[src/rtl/axis_modport_pkg.sv]
// Shared sizing helpers for the axis_modport stream FIFO.
package axis_modport_pkg;

  // Width of an occupancy counter that must represent 0..depth inclusive.
  function automatic int unsigned cnt_width(input int unsigned depth);
    return $clog2(depth + 1);
  endfunction

  // Index width for a slot array; a single slot still needs one address bit.
  function automatic int unsigned ptr_width(input int unsigned slots);
    return (slots > 1) ? $clog2(slots) : 1;
  endfunction

endpackage

[src/rtl/axis_modport_mem.sv]
// Unreset register array holding stored beats; synchronous write, asynchronous read.
module axis_modport_mem #(
  parameter int unsigned WIDTH  = 10,
  parameter int unsigned SLOTS  = 3,
  parameter int unsigned ADDR_W = 2
) (
  input  logic              clk,
  input  logic              wr_en,
  input  logic [ADDR_W-1:0] wr_addr,
  input  logic [WIDTH-1:0]  wr_data,
  input  logic [ADDR_W-1:0] rd_addr,
  output logic [WIDTH-1:0]  rd_data
);

  logic [WIDTH-1:0] mem_q [SLOTS];

  always_ff @(posedge clk) begin
    if (wr_en) mem_q[wr_addr] <= wr_data;
  end

  assign rd_data = mem_q[rd_addr];

endmodule

[src/rtl/axis_modport.sv]
// AXI4-Stream FIFO: DEPTH-1 storage slots feeding one output register, all
// handshake outputs registered so m_tready never reaches s_tready combinationally.
module axis_modport
  import axis_modport_pkg::*;
#(
  parameter int unsigned BYTES  = 1,
  parameter int unsigned USER_W = 1,
  parameter int unsigned DEPTH  = 4
) (
  input  logic                       clk,
  input  logic                       reset_n,
  input  logic [BYTES*8-1:0]         s_tdata,
  input  logic [USER_W-1:0]          s_tuser,
  input  logic                       s_tlast,
  input  logic                       s_tvalid,
  output logic                       s_tready,
  output logic [BYTES*8-1:0]         m_tdata,
  output logic [USER_W-1:0]          m_tuser,
  output logic                       m_tlast,
  output logic                       m_tvalid,
  input  logic                       m_tready,
  output logic [$clog2(DEPTH+1)-1:0] count
);

  localparam int unsigned DATA_W = BYTES * 8;
  localparam int unsigned SLOTS  = DEPTH - 1;
  localparam int unsigned CNT_W  = cnt_width(DEPTH);
  localparam int unsigned PTR_W  = ptr_width(SLOTS);

  typedef struct packed {
    logic [DATA_W-1:0] data;
    logic [USER_W-1:0] user;
    logic              last;
  } beat_t;

  localparam int unsigned BEAT_W = $bits(beat_t);

  beat_t            out_q, out_d, s_beat, rd_beat;
  logic             m_valid_q, m_valid_d;
  logic             rdy_q, rdy_d;
  logic [CNT_W-1:0] cnt_q, cnt_d, mem_cnt;
  logic [PTR_W-1:0] wr_ptr_q, wr_ptr_d, rd_ptr_q, rd_ptr_d;
  logic             push, pop, load, bypass, mem_we;

  function automatic logic [PTR_W-1:0] ptr_inc(input logic [PTR_W-1:0] p);
    return (p == PTR_W'(SLOTS - 1)) ? '0 : p + PTR_W'(1);
  endfunction

  axis_modport_mem #(
    .WIDTH  (BEAT_W),
    .SLOTS  (SLOTS),
    .ADDR_W (PTR_W)
  ) u_mem (
    .clk     (clk),
    .wr_en   (mem_we),
    .wr_addr (wr_ptr_q),
    .wr_data (s_beat),
    .rd_addr (rd_ptr_q),
    .rd_data (rd_beat)
  );

  // The output register refills from storage first; an empty store lets a new beat bypass straight in.
  always_comb begin
    s_beat    = '{data: s_tdata, user: s_tuser, last: s_tlast};
    push      = s_tvalid && rdy_q;
    pop       = m_valid_q && m_tready;
    mem_cnt   = cnt_q - CNT_W'(m_valid_q);
    load      = !m_valid_q || pop;
    bypass    = load && (mem_cnt == '0) && push;
    mem_we    = push && !bypass;
    out_d     = out_q;
    m_valid_d = m_valid_q;
    rd_ptr_d  = rd_ptr_q;
    wr_ptr_d  = wr_ptr_q;
    if (mem_we) wr_ptr_d = ptr_inc(wr_ptr_q);
    if (load) begin
      if (mem_cnt != '0) begin
        out_d     = rd_beat;
        m_valid_d = 1'b1;
        rd_ptr_d  = ptr_inc(rd_ptr_q);
      end else if (push) begin
        out_d     = s_beat;
        m_valid_d = 1'b1;
      end else begin
        m_valid_d = 1'b0;
      end
    end
    cnt_d = cnt_q + CNT_W'(push) - CNT_W'(pop);
    rdy_d = cnt_d < CNT_W'(DEPTH);
  end

  always_ff @(posedge clk or negedge reset_n) begin
    if (!reset_n) begin
      out_q     <= '0;
      m_valid_q <= 1'b0;
      rdy_q     <= 1'b0;
      cnt_q     <= '0;
      wr_ptr_q  <= '0;
      rd_ptr_q  <= '0;
    end else begin
      out_q     <= out_d;
      m_valid_q <= m_valid_d;
      rdy_q     <= rdy_d;
      cnt_q     <= cnt_d;
      wr_ptr_q  <= wr_ptr_d;
      rd_ptr_q  <= rd_ptr_d;
    end
  end

  assign s_tready = rdy_q;
  assign m_tvalid = m_valid_q;
  assign m_tdata  = out_q.data;
  assign m_tuser  = out_q.user;
  assign m_tlast  = out_q.last;
  assign count    = cnt_q;

endmodule

[config.mk]
export PLATFORM = ihp-sg13g2
export DESIGN_NAME = axis_modport
export DESIGN_NICKNAME = d
export VERILOG_FILES = /design/src/rtl/axis_modport_pkg.sv /design/src/rtl/axis_modport_mem.sv /design/src/rtl/axis_modport.sv
export SDC_FILE = /design/constraint.sdc
export NUM_CORES = 1
export LEC_CHECK = 0
export ABC_AREA = 0
export BUFFER_PORTS_ARGS = -buffer_cell sg13g2_buf_2
export CAP_MARGIN = 40
export CORE_MARGIN = 24
export CORE_UTILIZATION = 45
export CTS_BUF_LIST = sg13g2_buf_4
export CTS_CLUSTER_SIZE = 7
export DETAILED_ROUTE_END_ITERATION = 8
export HOLD_SLACK_MARGIN = 0.15
export PLACE_DENSITY_LB_ADDON = 0.08
export SLEW_MARGIN = 20
export SYNTH_ARGS = -nofsm -noshare
export SYNTH_HDL_FRONTEND = slang
export SYNTH_SLANG_ARGS = --single-unit
[constraint.sdc]
create_clock -name clk -period 1.1 [get_ports clk]
set_clock_uncertainty 0.15 [all_clocks]
set_input_delay 0.22 -clock clk [delete_from_list [all_inputs] [get_ports clk]]
set_output_delay 0.22 -clock clk [all_outputs]
set_load 0.02 [all_outputs]
==> impl_metrics.yaml, run 1 <==
timing:
  postLayoutSetupSlackWorst_ns: -0.0655
  holdWs_ns: 0.0512
  grt_setup_unrepaired: "true"
  timing.final.crit_share_pct: 106
  slew-limit-headroom_pct: 91.9
  timing.final.crit_period_ns: 1.17
  setup_viol: 41
  drv_fanout: 0
  hold_violations: 0
  slew_viol_final: 0
  fmax_mhz: 858
  tightest_slew_ns: 0.202
status:
  status: "complete, but fails checks"
  violations: "setup timing"
routing:
  routed_wl_um: 7370
  remaining_drc_errors: 0
  routed_via_density: 5.54
  num_vias: 1700
  ant_nets: 0
  wire_per_inst_um: 24.0
  drtIter0Drc: 74
  first_pass_iters: 4
clock_tree:
  clock_sinks: 49
  path_clk_slew_ns: 0.05
  postCtsHoldBufs: 10
  clk_latency_ns: 0.24
  cts_made_buffers: 9
  cts_tree: "done"
  root_buffer: "buf_4"
  clk_path_buf_depth: 2
  ctsHtreeMaxLevel: 3
setup_path:
  crit_path_end_kind: "flip-flop"
  critPathBufInv: 1
  worstRegToRegCells: 5
  crit_fanout: 6
  arrival_ns: 1.14
  r2r_setup_slack_ns: -0.07
  path_class: "reg -> reg"
  cp_top_family: "simple AND/OR/NAND/NOR gates"
  cp_slowest_cell: "dfrbpq_2"
  cp.required_ns: 1.07
  cp_cell_sequence: "or2_1 -> a21oi_2 -> nor4_2 -> buf_4 -> mux2_1"
  path_depth: 5
  worstSetupStartpointType: "flip-flop"
  critPathMaxStageDelay_ns: 0.22
floorplanning:
  coreArea_um2: 9160
  num_rows: 25
  io_pins: 29
  die_width_um: 145
  die_h_um: 145
  dieArea_um2: 21100
  initial_core_util_pct: 46.4
  tapCellCount: 0
synth:
  ys_warn_count: 1
  ys_seq_area_share_pct: 56.5
  synthCells: 191
  ys_ff_latch: 49
  syn_area_per_cell_um2: 22.3
  syn_area_um2: 4250
  yosys.cell_types.count: 23
flow_run:
  cap_viol_max_count: 0
placement:
  dp_hpwl_um: 5630
  place_area_um2: 4940
  io_buffer_count: 28
  gp_congestion: 0.500
global_route:
  track_usage_pct: 4.91
  grt_first_pass_wirelength_um: 11600
  grt_pass1_vias: 1856
  grt_max_degree: 9
  antenna_found_initial: 0
  grt_overflow: 0
cells_and_area:
  fin_nets: 316
  antenna_cells: 0
  areaGrowthSynthToFinish_pct: 25.7
  stdcell_area_um2: 5340
  drive_gt1_share_pct: 24.8
  utilization_pct: 58.3
hold_path:
  min_path_type: "in -> reg"
  min_path_cells: 2
power:
  powerDensity_nw_per_um2: 1340
  vdd_drop_max_v: 0.00914
  finalPower_w: 0.00714
  p_leak_nw: 273
registers in the layout (all words and copies together) (netlist names):
signal / flops
u_mem.mem_q: 30
m_tdata: 8
count: 3
rd_ptr_q: 2
wr_ptr_q: 2
m_tlast: 1
m_tuser: 1
m_tvalid: 1
s_tready: 1
final timing paths:
| path | startpoint | to |
|---|---|---|
| min in group asynchronous | reset_n | m_tlast |
| worst min register to register | u_mem.mem_q[2][1] | u_mem.mem_q[2][1] |
| worst max register to register | m_tvalid | u_mem.mem_q[0][8] |
| worst min-delay path | s_tdata[6] | u_mem.mem_q[1][8] |
| worst max-delay path | m_tvalid | u_mem.mem_q[0][8] |
| max in group asynchronous | reset_n | rd_ptr_q[1] |
cell type report:
class                           instances  area (um^2)
Multi-Input combinational cell        125         1640
Timing Repair Buffer                   84          889
Sequential cell                        49         2410
Fill cell                             485         3820
Inverter                                3         16.3
Tie cell                               30          218
Clock inverter                          7         38.1
Clock buffer                            9          131
layout by cell type (no fill, tap or decap), types with 2 or more instances in the layout:
cell type | synthesis | final
buf_8 | 5 | 4
o21ai_1 | 16 | 16
a21o_1 | 12 | 12
nand3_1 | 12 | 12
buf_4 | 1 | 15
dlygate4sd3_1 | 0 | 10
buf_2 | 4 | 44
a22oi_1 | 10 | 10
inv_1 | 3 | 10
buf_1 | 3 | 20
nand2_2 | 1 | 3
xnor2_1 | 3 | 3
dfrbpq_1 | 49 | 46
or2_1 | 2 | 2
nand2_1 | 4 | 2
tiehi | 1 | 30
nand2b_1 | 13 | 13
or2_2 | 3 | 3
mux2_1 | 40 | 40
nor4_2 | 3 | 3
dfrbpq_2 | 0 | 3
xor2_1 | 3 | 3
cells by family (layout without fill, tap and decap cells):
kind of cell | count (synthesis) | after routing | synth area share (%)
buf+inv | 16 | 103 | 4.87
mux | 40 | 40 | 17.1
other cells | 1 | 30 | 0.171
compound gates | 39 | 39 | 9.89
simple gates | 40 | 40 | 9.48
xor+xnor | 6 | 6 | 2.05
flops | 49 | 49 | 56.5
per-layer routing:
metal | up-vias | GRT usage (%) | routed length, um
Metal1 | 918 | - | -
Metal2 | 770 | 12.3 | 4100
Metal3 | 12 | 7.81 | 3200
Metal4 | 0 | 0 | 58
Metal5 | - | 0 | 0
per-stage QoR:
| stage | std cells | setup TNS [ns] | setup WS (ns) |
|---|---|---|---|
| after floorplan | 220 | -2.44 | -0.118 |
| after global placement | 278 | -3.73 | -0.100 |
| after detailed placement | 278 | -3.88 | -0.128 |
| after CTS | 307 | -1.69 | -0.0617 |
| after global routing | 307 | -4.17 | -0.127 |
| final | 307 | -1.73 | -0.0655 |
worst register-to-register path, stage delays in order (launching register included):
cell and delay, ns:
dfrbpq_2 0.22, or2_1 0.10, a21oi_2 0.09, nor4_2 0.15
buf_4 0.17, mux2_1 0.17
report_power, final:
| part | internal [W] | switching (W) |
|---|---|---|
| clock network | 0.000321 | 0.000417 |
| logic | 0.00142 | 0.00105 |
| registers | 0.00363 | 0.000300 |
cell usage after synthesis:
master    count  area share (%)
inv_1         3            0.38
a21oi_2       1            0.34
xor2_1        3             1.0
tiehi         1            0.17
or2_1         2            0.43
o21ai_1      16             3.4
or2_2         3            0.77
nand4_1       1            0.26
a22oi_1      10             2.6
xnor2_1       3             1.0
nand2_1       4            0.68
nand2b_1     13             2.8
and2_1        1            0.21
nor4_2        3             1.5
nand3_1      12             2.6
nand2_2       1            0.26
buf_4         1            0.34
a21o_1       12             3.6
dfrbpq_1     49              56
buf_2         4            0.85
mux2_1       40              17
buf_1         3            0.51
buf_8         5             2.8
timing repair:
item                                    4_1_cts  5_1_grt
pin swaps                                    15        4
endpoints found under the setup margin       40       46
gates cloned                                  0        0
endpoints found under the hold margin        45        4
setup buffers                                 3        0
resized for setup                             0       11
Note: power is estimated with default switching activity, not from simulation.
==> run 2: changes to the inputs <==
- CORE_MARGIN: 24 -> 35
- SKIP_LAST_GASP: unset -> 1
==> run 2 against run 1 <==
The run still ends with setup timing unresolved. Power fell by 1.3%. Combinational power fell by 3%. Sequential power is essentially flat. Largest power group unchanged. Maximum frequency rose by 0.22%. Final cell count is 0.98% lower. Hold slack gained 0.10 ns. Wire length grew 0.61%. First-iteration DRC count shrank 23%.
==> impl_metrics.yaml, run 2 (synthesis gave the netlist of run 1 again) <==
status:
  status: "complete, but fails checks"
  violations: "setup timing"
timing:
  slew_viol_final: 0
  tightest_slew_ns: 0.202
  grt_setup_unrepaired: "true"
  setup_viol: 40
  timing.final.crit_share_pct: 106
  drv_fanout: 0
  timing.final.crit_period_ns: 1.16
  postLayoutSetupSlackWorst_ns: -0.0629
  slew-limit-headroom_pct: 92.0
  hold_violations: 0
  fmax_mhz: 860
routing:
  num_vias: 1680
  first_pass_iters: 4
  routed_wl_um: 7410
  ant_nets: 0
  routed.top_layer: "Metal4"
  wl_metal4_um: 125
  drtIter0Drc: 57
  routed_via_density: 5.53
  wire_per_inst_um: 24.4
  wl_metal2_um: 3820
  remaining_drc_errors: 0
  wl_metal3_um: 3470
power:
  p_switching_w: 0.00171
  vdd_drop_max_v: 0.0207
  p_int_w: 0.00533
  finalPower_w: 0.00704
  p_seq_share_pct: 56.0
  clock_power_share_pct: 10.0
  swShare_pct: 24.3
  powerDensity_nw_per_um2: 1320
  combPwrFrac_pct: 34.0
  p_leak_nw: 250
cells_and_area:
  nFillCells: 459
  layout_common_cells: "46 x dfrbpq_1, 40 x mux2_1, 37 x buf_2"
  final_common_cell: "dfrbpq_1"
  top_register: "u_mem.mem_q"
  largest_reg_flops: 30
  drive_gt1_share_pct: 22.7
  fin_nets: 313
  utilization_pct: 60.6
  antenna_cells: 0
  seq_area_um2: 2410
  areaGrowthSynthToFinish_pct: 25.3
  multi_input_area_um2: 1640
  stdcell_area_um2: 5330
clock_tree:
  cts_made_buffers: 9
  path_clk_slew_ns: 0.05
  clk_path_buf_depth: 2
  clock_sinks: 49
  ctsHtreeMaxLevel: 3
  cts_tree: "done"
  root_buffer: "buf_4"
  clk_latency_ns: 0.23
setup_path:
  arrival_ns: 1.13
  cp.required_ns: 1.07
  crit_path_end_kind: "flip-flop"
  worstSetupStartpointType: "flip-flop"
  crit_fanout: 8
  path_class: "reg -> reg"
  cp_slowest_cell: "o21ai_1"
  critPathMaxStageDelay_ns: 0.20
  cp_cell_sequence: "or2_1 -> o21ai_1 -> buf_4 -> a22oi_1 -> a21o_1"
flow_run:
  cap_viol_max_count: 0
global_route:
  grt_first_pass_wirelength_um: 11500
  track_usage_pct: 3.61
  grt_overflow: 0
  grt_max_degree: 9
  antenna_found_initial: 0
  grt_pass1_vias: 1813
placement:
  dp_hpwl_um: 5780
  gp_congestion: 0.495
  io_buffer_count: 28
  place_area_um2: 4920
  pre_cts_slack_ns: -0.136
floorplanning:
  io_pins: 29
  initial_core_util_pct: 48.3
  die_h_um: 167
  dieArea_um2: 28000
  die_width_um: 167
  coreArea_um2: 8800
  num_rows: 24
  tapCellCount: 0
hold_path:
  min_path_type: "in -> reg"
## run 2: power by group through the flow
stage | clock network [W] | logic [W] | registers, W
after CTS | 0.000733 | 0.00241 | 0.00396
after floorplan | 0 | 0.00157 | 0.00405
final | 0.000705 | 0.00239 | 0.00395
after global placement | 0 | 0.00232 | 0.00399
after global routing | 0.000783 | 0.00260 | 0.00403
after detailed placement | 0 | 0.00235 | 0.00400
## run 2: through the flow
step / cells / hold slack [ns] / setup TNS (ns)
after global placement: 272 / 0.148 / -3.64
after CTS: 302 / 0.167 / -1.65
after floorplan: 220 / 0.147 / -2.44
after global routing: 304 / 0.158 / -4.19
after detailed placement: 272 / 0.151 / -3.74
final: 304 / 0.154 / -1.26
## run 2: final timing paths
path	cells past startpoint	slack (ns)	to	startpoint
min in group asynchronous	2	0.47	rd_ptr_q[0]	reset_n
max reg2reg	5	-0.06	m_tdata[5]	count[1]
min reg2reg	1	0.17	m_tdata[5]	m_tdata[5]
max	5	-0.06	m_tdata[5]	count[1]
min	4	0.15	m_tvalid	s_tvalid
max in group asynchronous	3	0.11	m_tuser	reset_n
## run 2: layout make-up
type	instances	share of cell area (%)
Inverter	3	0.307
Sequential cell	49	45.2
Timing Repair Buffer	81	16.5
Tie cell	30	4.09
Clock inverter	7	0.715
Multi-Input combinational cell	125	30.8
Clock buffer	9	2.45
## run 2: what timing repair did
item | 4_1_cts | 5_1_grt
hold endpoints to repair | 45 | 0
hold buffers | 11 | 0
endpoints found under the setup margin | 40 | 47
setup buffers | 3 | 3
pin swaps | 15 | 6
gates cloned | 0 | 0
resized for setup | 2 | 5
## run 2: metal layers
layer	track usage, %	vias to the layer above
Metal5	0	-
Metal4	0	0
Metal3	6.25	24
Metal2	8.36	751
Metal1	-	905
## run 2: critical path: cells and delay by family (launching register included)
kind | cells | cell delay [ns]
flip-flops | 1 | 0.18
AND/OR/NAND/NOR | 1 | 0.15
AO/OA/AOI/OAI | 3 | 0.40
buffers and inverters | 1 | 0.19
